### src/rtl/alu_lockstep_ctrl_pkg.sv
// Shared types and constants for the lockstep ALU self-test controller.
package alu_lockstep_pkg;

  typedef enum logic [1:0] {
    IDLE  = 2'd0,
    RUN   = 2'd1,
    DRAIN = 2'd2,
    DONE  = 2'd3
  } state_e;

  localparam int VEC_W   = 10;
  localparam int SEL_MSB = 9;
  localparam int B_LSB   = 4;
  localparam int A_LSB   = 0;
  localparam int ERR_W   = 11;

  localparam logic [VEC_W-1:0] SWEEP_LAST = 10'h3FF;
  localparam logic [ERR_W-1:0] ERR_MAX    = 11'h7FF;

  function automatic logic [ERR_W-1:0] sat_inc(input logic [ERR_W-1:0] v);
    return (v == ERR_MAX) ? v : v + 1'b1;
  endfunction

endpackage

### src/rtl/alu_lockstep_ctrl_if.sv
// Control, status and dual-lane ALU bundle between the controller and its environment.
interface alu_lockstep_ctrl_if;
  import alu_lockstep_pkg::*;

  logic             start;
  logic             abort;
  logic             mode;
  logic [VEC_W-1:0] single_vec;
  logic             inject;
  logic [3:0]       a0, b0, a1, b1;
  logic [1:0]       sel0, sel1;
  logic [3:0]       alu_out0, alu_out1;
  logic             carry0, carry1;
  logic             busy;
  logic             done;
  logic [ERR_W-1:0] err_cnt;
  logic             fail_seen;
  logic [VEC_W-1:0] first_fail;

  modport slave (
    input  start, abort, mode, single_vec, inject,
    input  alu_out0, alu_out1, carry0, carry1,
    output a0, b0, a1, b1, sel0, sel1,
    output busy, done, err_cnt, fail_seen, first_fail
  );

  modport master (
    output start, abort, mode, single_vec, inject,
    output alu_out0, alu_out1, carry0, carry1,
    input  a0, b0, a1, b1, sel0, sel1,
    input  busy, done, err_cnt, fail_seen, first_fail
  );
endinterface

### src/rtl/alu_lockstep_ctrl_tag_pipe.sv
// Valid+tag shift register that tracks each issued vector until its ALU result is ready.
module lockstep_tag_pipe #(
  parameter int ALU_LAT = 1,
  parameter int W       = 10
) (
  input  logic         clk,
  input  logic         rst_n,
  input  logic         i_flush,
  input  logic         i_valid,
  input  logic [W-1:0] i_tag,
  output logic         o_valid,
  output logic [W-1:0] o_tag
);

  logic [ALU_LAT-1:0] r_valid;
  logic [W-1:0]       r_tag [ALU_LAT];

  always_ff @(posedge clk or negedge rst_n) begin
    if (!rst_n) begin
      r_valid <= '0;
      for (int i = 0; i < ALU_LAT; i++) r_tag[i] <= '0;
    end else begin
      r_tag[0] <= i_tag;
      for (int i = 1; i < ALU_LAT; i++) r_tag[i] <= r_tag[i-1];
      if (i_flush) begin
        r_valid <= '0;
      end else begin
        r_valid[0] <= i_valid;
        for (int i = 1; i < ALU_LAT; i++) r_valid[i] <= r_valid[i-1];
      end
    end
  end

  assign o_valid = r_valid[ALU_LAT-1];
  assign o_tag   = r_tag[ALU_LAT-1];

endmodule

### src/rtl/alu_lockstep_ctrl.sv
// Lockstep ALU self-test sequencer: drives both lanes, compares results, reports mismatches.
//   state | meaning
//   IDLE  | wait for start; status holds last run
//   RUN   | issue one vector per cycle
//   DRAIN | wait ALU_LAT cycles for in-flight results
//   DONE  | one-cycle done pulse, back to IDLE
module alu_lockstep_ctrl
  import alu_lockstep_pkg::*;
#(
  parameter int ALU_LAT = 1,
  parameter int VEC_W   = alu_lockstep_pkg::VEC_W
) (
  input  logic wb_clk_i,
  input  logic wb_rst_ni,
  alu_lockstep_ctrl_if.slave bus
);

  localparam int DW = (ALU_LAT > 1) ? $clog2(ALU_LAT) : 1;

  state_e           r_state;
  logic             r_mode;
  logic [VEC_W-1:0] r_cnt;
  logic [VEC_W-1:0] r_vec;
  logic             r_inj;
  logic [DW-1:0]    r_drain;
  logic             r_busy;
  logic             r_done;
  logic [ERR_W-1:0] r_err_cnt;
  logic             r_fail_seen;
  logic [VEC_W-1:0] r_first_fail;

  logic             w_active;
  logic             w_abort;
  logic             w_last;
  logic             w_tag_valid;
  logic [VEC_W-1:0] w_tag;
  logic             w_mismatch;

  assign w_active = (r_state == RUN) || (r_state == DRAIN);
  assign w_abort  = w_active && bus.abort;
  assign w_last   = r_mode || (r_cnt == SWEEP_LAST);

  always_ff @(posedge wb_clk_i or negedge wb_rst_ni) begin
    if (!wb_rst_ni) begin
      r_state <= IDLE;
      r_mode  <= 1'b0;
      r_cnt   <= '0;
      r_vec   <= '0;
      r_inj   <= 1'b0;
      r_drain <= '0;
      r_busy  <= 1'b0;
      r_done  <= 1'b0;
    end else begin
      r_done <= 1'b0;
      if (w_abort) begin
        r_state <= DONE;
        r_vec   <= '0;
        r_inj   <= 1'b0;
        r_busy  <= 1'b0;
        r_done  <= 1'b1;
      end else begin
        case (r_state)
          IDLE: begin
            if (bus.start) begin
              r_state <= RUN;
              r_mode  <= bus.mode;
              r_cnt   <= '0;
              r_vec   <= bus.mode ? bus.single_vec : '0;
              r_inj   <= bus.inject;
              r_busy  <= 1'b1;
            end
          end
          RUN: begin
            if (w_last) begin
              r_state <= DRAIN;
              r_drain <= DW'(ALU_LAT - 1);
              r_vec   <= '0;
              r_inj   <= 1'b0;
            end else begin
              r_cnt <= r_cnt + 1'b1;
              r_vec <= r_cnt + 1'b1;
              r_inj <= bus.inject;
            end
          end
          DRAIN: begin
            if (r_drain == '0) begin
              r_state <= DONE;
              r_busy  <= 1'b0;
              r_done  <= 1'b1;
            end else begin
              r_drain <= r_drain - 1'b1;
            end
          end
          DONE:    r_state <= IDLE;
          default: r_state <= IDLE;
        endcase
      end
    end
  end

  lockstep_tag_pipe #(
    .ALU_LAT (ALU_LAT),
    .W       (VEC_W)
  ) u_tag_pipe (
    .clk     (wb_clk_i),
    .rst_n   (wb_rst_ni),
    .i_flush (w_abort),
    .i_valid (r_state == RUN),
    .i_tag   (r_vec),
    .o_valid (w_tag_valid),
    .o_tag   (w_tag)
  );

  assign w_mismatch = w_tag_valid &&
                      ((bus.alu_out0 != bus.alu_out1) || (bus.carry0 != bus.carry1));

  // A compare landing on the abort edge still counts; the flush only drops later ones.
  always_ff @(posedge wb_clk_i or negedge wb_rst_ni) begin
    if (!wb_rst_ni) begin
      r_err_cnt    <= '0;
      r_fail_seen  <= 1'b0;
      r_first_fail <= '0;
    end else if ((r_state == IDLE) && bus.start) begin
      r_err_cnt    <= '0;
      r_fail_seen  <= 1'b0;
      r_first_fail <= '0;
    end else if (w_mismatch) begin
      r_err_cnt   <= sat_inc(r_err_cnt);
      r_fail_seen <= 1'b1;
      if (!r_fail_seen) r_first_fail <= w_tag;
    end
  end

  assign bus.a0         = r_vec[A_LSB +: 4];
  assign bus.b0         = r_vec[B_LSB +: 4];
  assign bus.sel0       = r_vec[SEL_MSB -: 2];
  assign bus.a1         = r_vec[A_LSB +: 4] ^ {3'b000, r_inj};
  assign bus.b1         = r_vec[B_LSB +: 4];
  assign bus.sel1       = r_vec[SEL_MSB -: 2];
  assign bus.busy       = r_busy;
  assign bus.done       = r_done;
  assign bus.err_cnt    = r_err_cnt;
  assign bus.fail_seen  = r_fail_seen;
  assign bus.first_fail = r_first_fail;

endmodule
### src/flat_wrapper.sv
// flat-port wrapper written by rule: the top's interface ports become plain ports
module alu_lockstep_ctrl_flat import alu_lockstep_pkg::*;
#(
  parameter int ALU_LAT = 1,
  parameter int VEC_W   = alu_lockstep_pkg::VEC_W
)
  (wb_clk_i, wb_rst_ni, bus_start, bus_abort, bus_mode, bus_single_vec, bus_inject, bus_alu_out0, bus_alu_out1, bus_carry0, bus_carry1, bus_a0, bus_b0, bus_a1, bus_b1, bus_sel0, bus_sel1, bus_busy, bus_done, bus_err_cnt, bus_fail_seen, bus_first_fail);
  alu_lockstep_ctrl_if bus_i ();
  input  logic wb_clk_i;
  input  logic wb_rst_ni;
  input wire logic [$bits(bus_i.start)-1:0] bus_start;
  input wire logic [$bits(bus_i.abort)-1:0] bus_abort;
  input wire logic [$bits(bus_i.mode)-1:0] bus_mode;
  input wire logic [$bits(bus_i.single_vec)-1:0] bus_single_vec;
  input wire logic [$bits(bus_i.inject)-1:0] bus_inject;
  input wire logic [$bits(bus_i.alu_out0)-1:0] bus_alu_out0;
  input wire logic [$bits(bus_i.alu_out1)-1:0] bus_alu_out1;
  input wire logic [$bits(bus_i.carry0)-1:0] bus_carry0;
  input wire logic [$bits(bus_i.carry1)-1:0] bus_carry1;
  output wire logic [$bits(bus_i.a0)-1:0] bus_a0;
  output wire logic [$bits(bus_i.b0)-1:0] bus_b0;
  output wire logic [$bits(bus_i.a1)-1:0] bus_a1;
  output wire logic [$bits(bus_i.b1)-1:0] bus_b1;
  output wire logic [$bits(bus_i.sel0)-1:0] bus_sel0;
  output wire logic [$bits(bus_i.sel1)-1:0] bus_sel1;
  output wire logic [$bits(bus_i.busy)-1:0] bus_busy;
  output wire logic [$bits(bus_i.done)-1:0] bus_done;
  output wire logic [$bits(bus_i.err_cnt)-1:0] bus_err_cnt;
  output wire logic [$bits(bus_i.fail_seen)-1:0] bus_fail_seen;
  output wire logic [$bits(bus_i.first_fail)-1:0] bus_first_fail;
  assign bus_i.start = bus_start;
  assign bus_i.abort = bus_abort;
  assign bus_i.mode = bus_mode;
  assign bus_i.single_vec = bus_single_vec;
  assign bus_i.inject = bus_inject;
  assign bus_i.alu_out0 = bus_alu_out0;
  assign bus_i.alu_out1 = bus_alu_out1;
  assign bus_i.carry0 = bus_carry0;
  assign bus_i.carry1 = bus_carry1;
  assign bus_a0 = bus_i.a0;
  assign bus_b0 = bus_i.b0;
  assign bus_a1 = bus_i.a1;
  assign bus_b1 = bus_i.b1;
  assign bus_sel0 = bus_i.sel0;
  assign bus_sel1 = bus_i.sel1;
  assign bus_busy = bus_i.busy;
  assign bus_done = bus_i.done;
  assign bus_err_cnt = bus_i.err_cnt;
  assign bus_fail_seen = bus_i.fail_seen;
  assign bus_first_fail = bus_i.first_fail;
  alu_lockstep_ctrl #(.ALU_LAT(ALU_LAT), .VEC_W(VEC_W)) u_core (.wb_clk_i(wb_clk_i), .wb_rst_ni(wb_rst_ni), .bus(bus_i));
endmodule
### config.mk
export PLATFORM = asap7
export DESIGN_NAME = alu_lockstep_ctrl_flat
export DESIGN_NICKNAME = d
export VERILOG_FILES = /design/src/rtl/alu_lockstep_ctrl_pkg.sv /design/src/rtl/alu_lockstep_ctrl_if.sv /design/src/rtl/alu_lockstep_ctrl_tag_pipe.sv /design/src/rtl/alu_lockstep_ctrl.sv /design/src/flat_wrapper.sv
export SDC_FILE = /design/constraint.sdc
export NUM_CORES = 1
export LEC_CHECK = 0
export ABC_AREA = 1
export BUFFER_PORTS_ARGS = -buffer_cell BUFx2_ASAP7_75t_R
export CORE_ASPECT_RATIO = 1.25
export CORE_MARGIN = 1.5
export CORE_UTILIZATION = 55
export CORNER = BC
export DETAILED_ROUTE_END_ITERATION = 7
export GPL_ROUTABILITY_DRIVEN = 0
export GPL_TIMING_DRIVEN = 0
export PLACE_DENSITY = 0.91
export SYNTH_ARGS = -nofsm -noshare
export SYNTH_HDL_FRONTEND = slang
export SYNTH_SLANG_ARGS = --single-unit
### constraint.sdc
# times in ps, capacitances in fF
create_clock -name wb_clk_i -period 345 [get_ports wb_clk_i]
set_input_delay 17.25 -clock wb_clk_i [delete_from_list [all_inputs] [get_ports wb_clk_i]]
set_output_delay 17.25 -clock wb_clk_i [all_outputs]
set_load 0.5 [all_outputs]
After elaboration in Yosys (flattened, before gate mapping)
Cells that the tools add are included.
- bits in registers: 60
- output and inout bits: 44
- $add $sub $neg: 3
- bitwise logic cells: 2
- mux-type cells: 36
- reductions and logical operators: 20
- equality and inequality tests: 15
- operator list (operator ; number):
    10-bit 2-to-1 mux ; 9
    10-bit case mux with 2 select lines ; 2
    11-bit 2-to-1 mux ; 3
    1-bit 2-to-1 mux ; 14
    3-bit AND reduction ; 4
    11-bit by 1-bit adder with 11-bit output (second input constant) ; 1
    11-bit == test (second input constant) ; 1
    10-bit by 1-bit adder with 10-bit output (second input constant) ; 1
    10-bit == test (second input constant) ; 1
    2-bit 2-to-1 mux ; 4
    2-bit case mux with 4 select lines ; 1
    2-bit inequality test (second input constant) ; 3
    3-bit inequality test (second input constant) ; 2
    1-bit case mux with 2 select lines ; 3
    2-bit AND reduction ; 3
    2-bit nonzero test ; 3
    3-bit nonzero test ; 2
    2-bit == test (second input constant) ; 2
    2-bit by 1-bit inequality test with 1-bit output (second input constant) ; 2
    4-bit inequality test ; 1
    4-bit AND reduction ; 1
    4-bit by 1-bit XOR with 4-bit output ; 1
    1-bit logical AND ; 3
    1-bit logical OR ; 3
    6 further kinds ; 6

Depth between registers and ports, before layout
Gate-level depths: netlist (run 1).
- word-level depth: 5
- mapped depth: 9
- depth with buffers taken out: 8

Cells and area by module
Synthesis (run 1) repeated with hierarchy kept, for this count alone.
- cells, all modules: 369
- area total of the unflattened synthesis: 50.768 µm²
- by module, submodules not included (module ; area an instance (µm²) ; cells an instance ; sequential area each (µm²) ; times used):
    alu_lockstep_ctrl ; 45.869 ; 344 ; 18.196 ; 1
    lockstep_tag_pipe ; 4.899 ; 25 ; 4.170 ; 1

Least setup slack after synthesis (run 1)
OpenSTA, ideal clock, no wires.
- path kind: register to register
- start point: register u_core.r_cnt[1]
- end point: register u_core.r_cnt[0]
- cell stages (with the launch flop): 8
- path buffers: 1
- data arrival time: 184.5 ps
- slack: 145.3 ps
- library setup time: 15.3 ps
- data required time: 329.7 ps
- cells stage by stage: DFFASRHQNx1 NOR2x1 NAND2x2 NOR2x1 AOI21x1 OAI21x1 BUFx3 OAI21x1
- longest elaborated chain between the ends: 4
- ends and longest elaborated chain (item ; line ; text):
    start, declared ; alu_lockstep_ctrl.sv:22 ; logic [VEC_W-1:0] r_cnt;
    start signal, assigned ; alu_lockstep_ctrl.sv:80 ; r_cnt <= r_cnt + 1'b1;
    10-bit == test ; alu_lockstep_ctrl.sv:41 ; assign w_last = r_mode || (r_cnt == SWEEP_LAST);
    1-bit logical OR ; alu_lockstep_ctrl.sv:41 ;
    2-bit inequality test (no line) ; - ;
    4-bit AND reduction (no line) ; - ;
Every way passes these cells.
A chain may end at the register's enable or synchronous reset.

Final worst setup path (run 1)
- start point: register u_core.r_cnt[1]
- end point: register u_core.r_cnt[9]
- longest elaborated chain between the ends: 4
- elaborated cells on any way between the ends: 7
- classes of those cells: 1 x add/sub; 2 x eq/ne; 2 x mux; 2 x reduce/logical
- ends and longest elaborated chain (item):
    branches (longest 4 deep; another with 10-bit by 1-bit adder with 10-bit output)
Several ways; the timed one is not identified. The select of a mux whose other input is x is not followed.

==> summary.md, run 1 <==
| Metric | Value |
|---|---|
| MaxCap Viol Count | 0 |
| NumNets Final | 551 |
| Routed vias/inst | between 5 and 6 |
| Port Buffer Count | 68 |
| Crit path time final | 221 ps |
| Tcrit/Tclk final | 64.1% |
| Drt total wl | ~970 µm |
| Endpoints failing hold | 7 |
| CTS tree | built |
| Post-Synthesis Cells | ~370 |
| Worst skew pair latency | 46 ps |
| Register area share after synthesis | 43.7% |
| Gr ovfl total | 0 |
| Num CTS Buffers | 9 |
| Worst-path fanout max | 10 |
| Max Clk Rate | 4520 MHz |
| Max_slew headroom | a little under a third |
| Asr flop ratio synth | 100% |
| # rows | 39 |
| Synth Register Bits | 59 |
| CTS Buffer Depth | 2 |
| Max-slew violations | 0 |
| CTS sink count | 59 |
| Syn Std Cell Area | 51.2 µm² |
| Mean post-synth cell area | 0.139 µm² |
| Avg WL per Cell | 1.60 µm |
| Power density cells | 20300 nW/µm² |
| Crit start category | register |
| RSZ-0062 raised after global routing | false |
| Final setup viols | 0 |
| CTS clock-pin slew for the worst setup and hold paths | 24 ps |
| DRC Markers | 0 |
| Initial core utilization | 56.6% |
| Worst setup path startpoint | u_core.r_cnt[1] |
| DP HPWL | 753 µm |
| Hold buffers post-CTS | 18 |
| Die width | roughly 12 µm |
| Chip Height | 13.8 µm |
| N_diodes | 0 |
| Fraction of layout cells with a size suffix above 1 | about 29% |
| Top FF cell, synth | DFFASRHQNx1 |
| Fillers | 449 |
| Footprint of the multi-input gates | around 25 µm² |
| Vias in the first global route | 3493 |
| Max VDD drop | 4.89 mV |
| Core ar. | between 90 and 100 µm² |
| Synth unique cells | 26 |
| Tot Pwr | 1300 µW |
| Worst hold-check path type | in2async |
| I/O pin cnt | 70 |
| Die area | 160 µm² |
| Slowest stage delay, CP | approximately 56 ps |
| Setup bufs post-CTS | 0 |
| # resized after CTS | 0 |
| CP max-delay cell | DFFASRHQNx1 |
| Status | finished, violations left |
| Setup Crit Path Kind | reg2reg |
| Layout area overhead | 25.2% |
| Buffers & Inverters on Critical Path | 1 |
| CP arrival | 253 ps |
| FF+latch area | 22.4 µm² |
| Sum Neg Setup Slack | 0 ps |
| CP Capture Type | register |
| Total track usage | 7.65% |
| Clock Skew | 4.21 ps |
| Synth warn | 1 |
| H-tree depth | 3 |
| Worst hold margin | -3.67 ps |
| P_leak | ~0.031 µW |
| Critical-path cell list | NOR2x1 -> NAND2x2 -> NOR2x1 -> AOI21x1 -> OAI21x1 -> BUFx3 -> OAI21x1 |
| CTS root buf | BUFx2 |
| Largest net degree at the start of global routing | 60 |
| Pre-Repair DR Iteration Count | 3 |
| Slew @ Worst Pin | 218 ps |
| Cell family with most CP delay | simple AND/OR/NAND/NOR gates |
| CP required | 377 ps |
| Failing checks | hold timing |
| RR Startpoint | u_core.r_cnt[1] |
| Via count | between 3000 and 4000 |
| DRT iter0 DRCs | 33 |
| Routed Antenna Nets | 0 |
| First-pass GRT wire length | 1610 µm |
registers in the layout, summed over array words and instances (netlist names), 2 cells and up:
| signal | flops |
|---|---|
| u_core.bus.first_fail | 10 |
| u_core.r_state | 2 |
| u_core.r_cnt | 10 |
| u_core.r_vec | 10 |
| u_core.u_tag_pipe.o_tag | 10 |
| u_core.bus.err_cnt | 11 |
power breakdown:
part           leakage, µW  internal (µW)  switching (µW)  total, µW
sequential         0.00631            352            73.6        425
combinational       0.0233            271             403        674
clock              0.00133            106            97.2        204
total               0.0310            729             574       1300
final cells by class:
class,instances,area share (%)
multi-input combinational,235,38.5
sequential,59,34.9
timing repair buffer,87,9.90
tie,59,4.03
inverter,52,3.64
tap,78,3.55
buffer,22,2.73
clock buffer,14,2.41
clock inverter,2,0.273
worst reg2reg max path: cells and delay by family (launching register included):
family          cells  stage delay (ps)
simple gates        3               73
flops               1               56
compound gates      3               49
buf+inv             1               30
metrics by stage:
stage	worst slack (ps)	std cells	cell area [µm²]	utilization, %
detailed placement	128	573	60.9	67.4
CTS	125	607	64.0	70.7
global route	116	608	64.0	70.8
global placement	129	573	60.9	67.4
floorplan	145	427	53.7	-
finish	124	608	64.0	70.8
path summary, 6_finish.rpt:
kind / end / slack (ps) / cells after the start
worst min register to register: u_core.u_tag_pipe.o_tag[4] / 36 / 1
worst min-delay path: u_core.bus.err_cnt[3] / -4 / 1
max in group asynchronous: u_core.r_cnt[5] / 291 / 1
worst max register to register: u_core.r_cnt[9] / 124 / 7
min in group wb_clk_i: u_core.r_mode / 4 / 3
worst max-delay path: u_core.r_cnt[9] / 124 / 7
cells by family after synthesis:
| family | synth area share, % |
|---|---|
| AO/OA/AOI/OAI | 16.7 |
| XOR/XNOR | 5.76 |
| buffers and inverters | 7.98 |
| flip-flops | 43.7 |
| other | 0.0855 |
| AND/OR/NAND/NOR | 25.8 |
cells in the mapped netlist (2+ instances only):
master | count | share of area (%)
AOI21x1 | 29 | 6.6
INVx2 | 4 | 0.46
XNOR2x2 | 6 | 1.9
OAI21x1 | 29 | 6.6
NAND2x2 | 2 | 0.57
XOR2x1 | 4 | 1.4
NAND3x1 | 3 | 0.94
NOR2x2 | 4 | 1.1
AO21x1 | 5 | 0.85
AND3x1 | 15 | 2.6
OAI22x1 | 3 | 0.85
INVx1 | 48 | 4.1
DFFASRHQNx1 | 59 | 44
NOR2x1 | 44 | 7.5
BUFx2 | 16 | 2.3
AOI22x1 | 4 | 1.1
NAND2x1 | 72 | 12
OA21x2 | 3 | 0.60
BUFx3 | 5 | 0.85
XOR2x2 | 8 | 2.5
placed cells by master (no fill, tap or decap), drive strengths merged:
cell / count
BUF: 123
NAND2: 74
DFFASRHQN: 59
TIEHI: 59
INV: 54
NOR2: 48
OAI21: 29
AOI21: 29
AND3: 15
XOR2: 12
XNOR2: 6
AO21: 5
AOI22: 4
NAND3: 3
OA21: 3
OAI22: 3
AND4: 1
OR4: 1
OR2: 1
AND2: 1
per-layer routing:
metal	GRT usage, %	vias up	share of wire (%)	wire (µm)
M1	-	1384	-	-
M2	15.3	1926	33	317
M3	16.6	208	54	529
M4	2.61	53	8.6	84
M5	2.66	0	4.2	41
M6	0	0	0	0
M7	0	-	0	0
Note: power is estimated with default switching activity, not from simulation.
==> run 2, diff against run 1 <==
--- a/config.mk
+++ b/config.mk
@@ -9,12 +9,12 @@
 export BUFFER_PORTS_ARGS = -buffer_cell BUFx2_ASAP7_75t_R
 export CORE_ASPECT_RATIO = 1.25
 export CORE_MARGIN = 1.5
-export CORE_UTILIZATION = 55
+export CORE_UTILIZATION = 51
 export CORNER = BC
 export DETAILED_ROUTE_END_ITERATION = 7
 export GPL_ROUTABILITY_DRIVEN = 0
 export GPL_TIMING_DRIVEN = 0
-export PLACE_DENSITY = 0.91
+export PLACE_DENSITY = 0.89
 export SYNTH_ARGS = -nofsm -noshare
 export SYNTH_HDL_FRONTEND = slang
 export SYNTH_SLANG_ARGS = --single-unit
==> constraint.sdc (replaced) <==
# times in ps, capacitances in fF
create_clock -name wb_clk_i -period 200 [get_ports wb_clk_i]
set_input_delay 10 -clock wb_clk_i [delete_from_list [all_inputs] [get_ports wb_clk_i]]
set_output_delay 10 -clock wb_clk_i [all_outputs]
set_load 0.5 [all_outputs]
==> run 2 against run 1 <==
The flow still finishes with violations (hold timing). Die area grew 6.0%. Global-route usage grew 0.10 points. Register-to-register slack lost 120 ps. Clock power grew 54%. Critical path type unchanged. Highest routed layer unchanged.
==> summary.md, run 2 (synthesis gave the netlist of run 1 again) <==
| Metric | Value |
|---|---|
| CTS root buf | BUFx4 |
| Max Clk Rate | 5110 MHz (+13%) |
| N_diodes | 0 (unchanged) |
| CP arrival | 228 ps (-26 ps) |
| Global-route track usage on M3 | 17.5% (+0.90 points) |
| Commonest non-fill, non-tap cell in the layout | BUFx2 |
| MaxCap Viol Count | 0 (unchanged) |
| CP Capture Type | register |
| Reg2reg end | u_core.bus.err_cnt[9] |
| H-tree depth | 3 (unchanged) |
| Final setup margin | 4.41 ps (-119 ps) |
| Placed Cells incl. Taps | 577 (+0.70%) |
| Endpoints failing hold | 1 (-6) |
| Failing checks | hold timing |
| Worst hold margin | -1.68 ps (+1.99 ps) |
| Core ar. | 98.6 µm² (+9.1%) |
| First-pass GRT wire length | 1670 µm (+4.0%) |
| Worst-path fanout max | 7 (-3) |
| Fraction of layout cells with a size suffix above 1 | 33.9% (+4.9 points) |
| Tcrit/Tclk final | 97.8% (+34 points) |
| I/O pin cnt | 70 (unchanged) |
| CTS clock-pin slew for the worst setup and hold paths | 17 ps (-7 ps) |
| Worst skew pair latency | 46 ps (about the same) |
| Crit path time final | 196 ps (-25.7 ps) |
| Largest net degree at the start of global routing | 60 (unchanged) |
| Die area | 170 µm² (+6.0%) |
| Routed Antenna Nets | 0 (unchanged) |
| P_leak | 0.0339 µW (+9.5%) |
| M2 Usage GRT | 14.9% (-0.39 points) |
| Pre-CTS setup slack | -14.1 ps (-142 ps) |
| Vias in the first global route | 3598 (+3.0%) |
| NumNets Final | 584 (+6.0%) |
| Avg WL per Cell | 1.60 µm (about the same) |
| RR Startpoint | u_core.bus.err_cnt[4] |
| Slew @ Worst Pin | 228 ps (+10.1 ps) |
| Status | finished, violations left |
| Port Buffer Count | 68 (unchanged) |
| Routed vias/inst | 5.85 (-0.33%) |
| Initial core utilization | 51.9% (-4.7 points) |
| GRT busiest layer | M3 |
| CP required | 232 ps (-145 ps) |
| Total track usage | 7.75% (+0.10 points) |
| Max reg flops | 11 (unchanged) |
| CTS Buffer Depth | 2 (unchanged) |
| Final setup viols | 0 (unchanged) |
| Setup Crit Path Kind | reg2reg |
| Max_slew headroom | 28.8% (-3.2 points) |
| Layout area overhead | 31.1% |
| Worst hold-check path type | in2async |
| DP HPWL | 763 µm (+1.3%) |
| Die width | 12.0 µm (+2.9%) |
| Most frequent cells in the layout | 113 x BUFx2, 71 x NAND2x1, 59 x DFFASRHQNx1, 59 x TIEHIx1, 47 x INVx1 |
| Non-Filler Instances | 645 (+6.1%) |
| Drt total wl | 1030 µm (+6.2%) |
| Max VDD drop | 9.56 mV (+96%) |
| Clock Skew | 3.06 ps (-1.15 ps) |
| Pre-Repair DR Iteration Count | 4 (+1) |
| # rows | 41 (+5.1%) |
| Chip Height | 14.2 µm (+3.0%) |
| Num CTS Buffers | 9 (unchanged) |
| Via count | 3776 (+5.7%) |
| DRT iter0 DRCs | 59 (+79%) |
| Reg2reg path depth | 8 (+1) |
| Power density cells | 34700 nW/µm² (+70%) |
| M4 Use GR | 2.12% (-0.49 points) |
| CTS tree | built |
| Flop-to-flop setup slack | 4 ps (-119 ps) |
| Finished Core Util | 68.0% (-2.8 points) |
| Gr ovfl total | 0 (unchanged) |
| DRC Markers | 0 (unchanged) |
| Crit start category | register |
| CTS sink count | 59 (unchanged) |
| Max-slew violations | 0 (unchanged) |
==> run 2: changes by cell type in the layout (fill, tap and decap cells not counted), sizes merged <==
cell	change
BUF	+29
INV	+4
==> run 2: layout make-up <==
type	instances	area, µm²
fillers	488	31.6
inverters	52	2.39
clock buffers	10	0.991
repair buffers	121	9.29
well taps	82	2.39
tie cells	59	2.58
plain buffers	21	1.74
multi-input cells	235	24.8
flip-flops and latches	59	22.4
clock inverters	6	0.496
==> run 2: worst max-delay path by stage <==
stage / from / to / slack, ps / cells after the start
2_1_floorplan: u_core.r_cnt[1] / u_core.r_cnt[0] / 0.3 / 7
5_1_grt: u_core.bus.err_cnt[4] / u_core.bus.err_cnt[9] / -1 / 8
4_1_cts: u_core.bus.err_cnt[0] / u_core.bus.err_cnt[2] / 0.1 / 8
6_report: u_core.bus.err_cnt[4] / u_core.bus.err_cnt[9] / 4 / 8
3_3_place_gp: u_core.r_state[1] / u_core.r_cnt[9] / -12 / 7
3_5_place_dp: u_core.r_state[1] / u_core.r_cnt[9] / -14 / 7
==> run 2: where the power goes <==
part | internal (µW) | total [µW] | switching (µW)
logic | 544 | 1300 | 754
registers | 609 | 714 | 105
clock network | 131 | 315 | 183
==> run 2: what timing repair did <==
| action | CTS | global route |
|---|---|---|
| setup buffers | 10 | 14 |
| hold buffers | 27 | 2 |
| hold endpoints to repair | 16 | 6 |
| endpoints found under the setup margin | 31 | 27 |
| gates resized for setup | 8 | 1 |
| pin swaps | 0 | 9 |
==> run 2: critical path, stage by stage (launching register included) <==
cell	delay, ps
DFFASRHQNx1	50
NOR2x1	14
NAND2x1	18
NOR2x2	16
AND3x1	15
BUFx4f	19
OAI21x1	25
NAND2x1	12
NAND2x1	10
==> run 2: per-stage QoR <==
| stage | total power, µW | cell area [µm²] | setup TNS [ps] |
|---|---|---|---|
| 6_report | 2330 | 67.1 | 0 |
| 5_1_grt | 2410 | 67.1 | -2.71 |
| 4_1_cts | 2290 | 65.7 | 0 |
| 3_5_place_dp | 1910 | 61.0 | -277 |
| 3_3_place_gp | 1890 | 61.0 | -227 |
| 2_1_floorplan | 1650 | 53.7 | 0 |
==> run 2: per-layer routing <==
layer | part of all wire (%) | vias up | routed length, µm
M1 | - | 1448 | -
M2 | 32 | 2058 | 328
M3 | 55 | 219 | 566
M4 | 9.3 | 51 | 96
M5 | 4.0 | 0 | 41
M6 | 0 | 0 | 0
M7 | 0 | - | 0
==> run 3, diff against run 2 <==
--- a/config.mk
+++ b/config.mk
@@ -8,13 +8,13 @@
 export ABC_AREA = 1
 export BUFFER_PORTS_ARGS = -buffer_cell BUFx2_ASAP7_75t_R
 export CORE_ASPECT_RATIO = 1.25
-export CORE_MARGIN = 1.5
 export CORE_UTILIZATION = 51
 export CORNER = BC
 export DETAILED_ROUTE_END_ITERATION = 7
 export GPL_ROUTABILITY_DRIVEN = 0
 export GPL_TIMING_DRIVEN = 0
 export PLACE_DENSITY = 0.89
+export SETUP_SLACK_MARGIN = 50.0
 export SYNTH_ARGS = -nofsm -noshare
 export SYNTH_HDL_FRONTEND = slang
 export SYNTH_SLANG_ARGS = --single-unit
==> run 3 against run 2 <==
The flow still finishes with violations (hold timing). Critical path depth did not move. Sequential power fell by 1%. Routed wire length rose by 16%. Clock power rose by 15%. Critical path type unchanged. Power rose by 19%. Utilization rose by 7.4 points. Critical endpoint unchanged.
==> summary.md, run 3 (synthesis gave the netlist of run 1 again) <==
| Metric | Value |
|---|---|
| Worst hold margin | -0.224 ps (+1.46 ps) |
| Num CTS Buffers | 9 (unchanged) |
| Max-slew violations | 0 (unchanged) |
| Tcrit/Tclk final | 92.1% (-5.7 points) |
| Setup Crit Path Kind | reg2reg |
| DRT iter0 DRCs | 45 (-24%) |
| N_diodes | 0 (unchanged) |
| Avg WL per Cell | 1.73 µm (+8.0%) |
| Commonest non-fill, non-tap cell in the layout | BUFx2 |
| Initial core utilization | 51.9% (unchanged) |
| CP Capture Type | register |
| DP HPWL | 710 µm (-6.9%) |
| M3 wire length | 663 µm (+17%) |
| Reg2reg end | u_core.bus.err_cnt[9] |
| First-pass GRT wire length | 1840 µm (+10%) |
| I/O pin cnt | 70 (unchanged) |
| Total track usage | 9.85% (+2.1 points) |
| DRC Markers | 0 (unchanged) |
| Clock Skew | 3.31 ps (+0.254 ps) |
| Die width | 11.0 µm (-8.4%) |
| Via count | 4099 (+8.6%) |
| Fraction of layout cells with a size suffix above 1 | 44.2% (+10 points) |
| Endpoints failing hold | 1 (unchanged) |
| Pre-Repair DR Iteration Count | 3 (-1) |
| Worst-path fanout max | 5 (-2) |
| Status | finished, violations left |
| Drt total wl | 1190 µm (+16%) |
| RR Startpoint | u_core.bus.err_cnt[1] |
| Max VDD drop | 11.4 mV (+19%) |
| Flop-to-flop setup slack | 16 ps (+11 ps) |
| CTS sink count | 59 (unchanged) |
| Worst skew pair latency | 47 ps (about the same) |
| Most frequent cells in the layout | 107 x BUFx2, 61 x NAND2x1, 60 x BUFx3 |
| Routed vias/inst | 5.94 (+1.5%) |
| Pre-CTS setup slack | -8.50 ps (+5.63 ps) |
| Crit path time final | 184 ps (-11.3 ps) |
| Reg2reg path depth | 8 (unchanged) |
| Tot Pwr | 2770 µW (+19%) |
| Worst hold-check path type | in2async |
| H-tree depth | 3 (unchanged) |
| Gr ovfl total | 0 (unchanged) |
| CTS clock-pin slew for the worst setup and hold paths | 16 ps (about the same) |
| CTS Buffer Depth | 2 (unchanged) |
| Slew @ Worst Pin | 199 ps (-29.2 ps) |
| Worst setup path startpoint | u_core.bus.err_cnt[1] |
| Core ar. | 98.6 µm² (unchanged) |
| NumNets Final | 630 (+7.9%) |
| Chip Height | 13.2 µm (-7.0%) |
| Max Clk Rate | 5430 MHz (+6.1%) |
| CTS tree | built |
| Port Buffer Count | 68 (unchanged) |
| CP arrival | 216 ps (-12 ps) |
| Max_slew headroom | 38.0% (+9.1 points) |
| Routed Antenna Nets | 0 (unchanged) |
| P_leak | 0.0422 µW (+24%) |
| # rows | 41 (unchanged) |
| RSZ-0062 raised after global routing | true |
| Final setup viols | 0 (unchanged) |
| CP required | 232 ps (about the same) |
| Vias in the first global route | 3960 (+10%) |
| Layout area overhead | 45.3% |
| CTS root buf | BUFx4 |
| MaxCap Viol Count | 0 (unchanged) |
| Failing checks | hold timing |
| Power density cells | 37300 nW/µm² (+7.5%) |
| Crit start category | register |
| Setup crit end | u_core.bus.err_cnt[9] |
| Largest net degree at the start of global routing | 60 (unchanged) |
| Final setup margin | 15.7 ps (+11.3 ps) |
| Wire length on M4 | 119 µm (+24%) |
| Max reg flops | 11 (unchanged) |
| Die area | 145 µm² (-15%) |
| WL M2 | 359 µm (+9.5%) |
-- run 3: routing by layer --
| layer | global-route usage (%) | part of all wire [%] |
|---|---|---|
| M2 | 19.2 | 30 |
| M3 | 22.1 | 56 |
| M6 | 0 | 0 |
| M7 | 0 | 0 |
| M4 | 2.81 | 10 |
| M5 | 3.67 | 4.3 |
-- run 3: worst min path at each step --
stage	from	endpoint	slack, ps	depth (start not counted)
final	wb_rst_ni	u_core.bus.err_cnt[4]	-0.2	1
after global routing	wb_rst_ni	u_core.bus.err_cnt[3]	-0.1	1
after CTS	bus_single_vec[1]	u_core.r_vec[1]	0.2	5
after detailed placement	bus_inject	u_core.r_inj	22	3
after global placement	bus_inject	u_core.r_inj	22	3
after floorplan	wb_rst_ni	u_core.bus.busy	-7	0
-- run 3: repair_timing --
item / CTS / global route
gates cloned: 5 / 1
resized for setup: 55 / 23
endpoints found under the hold margin: 15 / 2
hold buffers: 26 / 2
endpoints found under the setup margin: 47 / 59
pin swaps: 41 / 9
setup buffers: 47 / 17
-- run 3: worst max-delay path, cell delays in order, from the launching register on --
cell         delay [ps]
DFFASRHQNx1          49
NOR2x2               15
NAND2x2              14
NOR2x2               12
AND3x1               15
BUFx6f               15
OAI21x1              24
NAND2x1              12
NAND2x1              10
-- run 3: final cells by class --
| class | count | area [µm²] |
|---|---|---|
| Buffer | 22 | 2.25 |
| Clock buffer | 12 | 1.46 |
| Clock inverter | 3 | 0.248 |
| Fill cell | 411 | 24.3 |
| Inverter | 52 | 2.67 |
| Multi-Input combinational cell | 235 | 26.3 |
| Sequential cell | 59 | 22.4 |
| Tap cell | 82 | 2.39 |
| Tie cell | 59 | 2.58 |
| Timing Repair Buffer | 166 | 14.1 |
-- run 3: report_power, final --
group	switching, µW	total (µW)	internal [µW]
sequential	97.0	706	609
combinational	908	1700	796
clock	173	361	189
-- run 3: metrics by stage --
step                TNS [ps]  cells  util [%]  area [µm²]
global placement       -54.5    577      62.4        61.5
detailed placement     -78.7    577      62.4        61.5
floorplan                  0    427         -        54.2
CTS                        0    670      72.8        71.8
finish                     0    690      75.4        74.3
global route               0    690      75.4        74.3
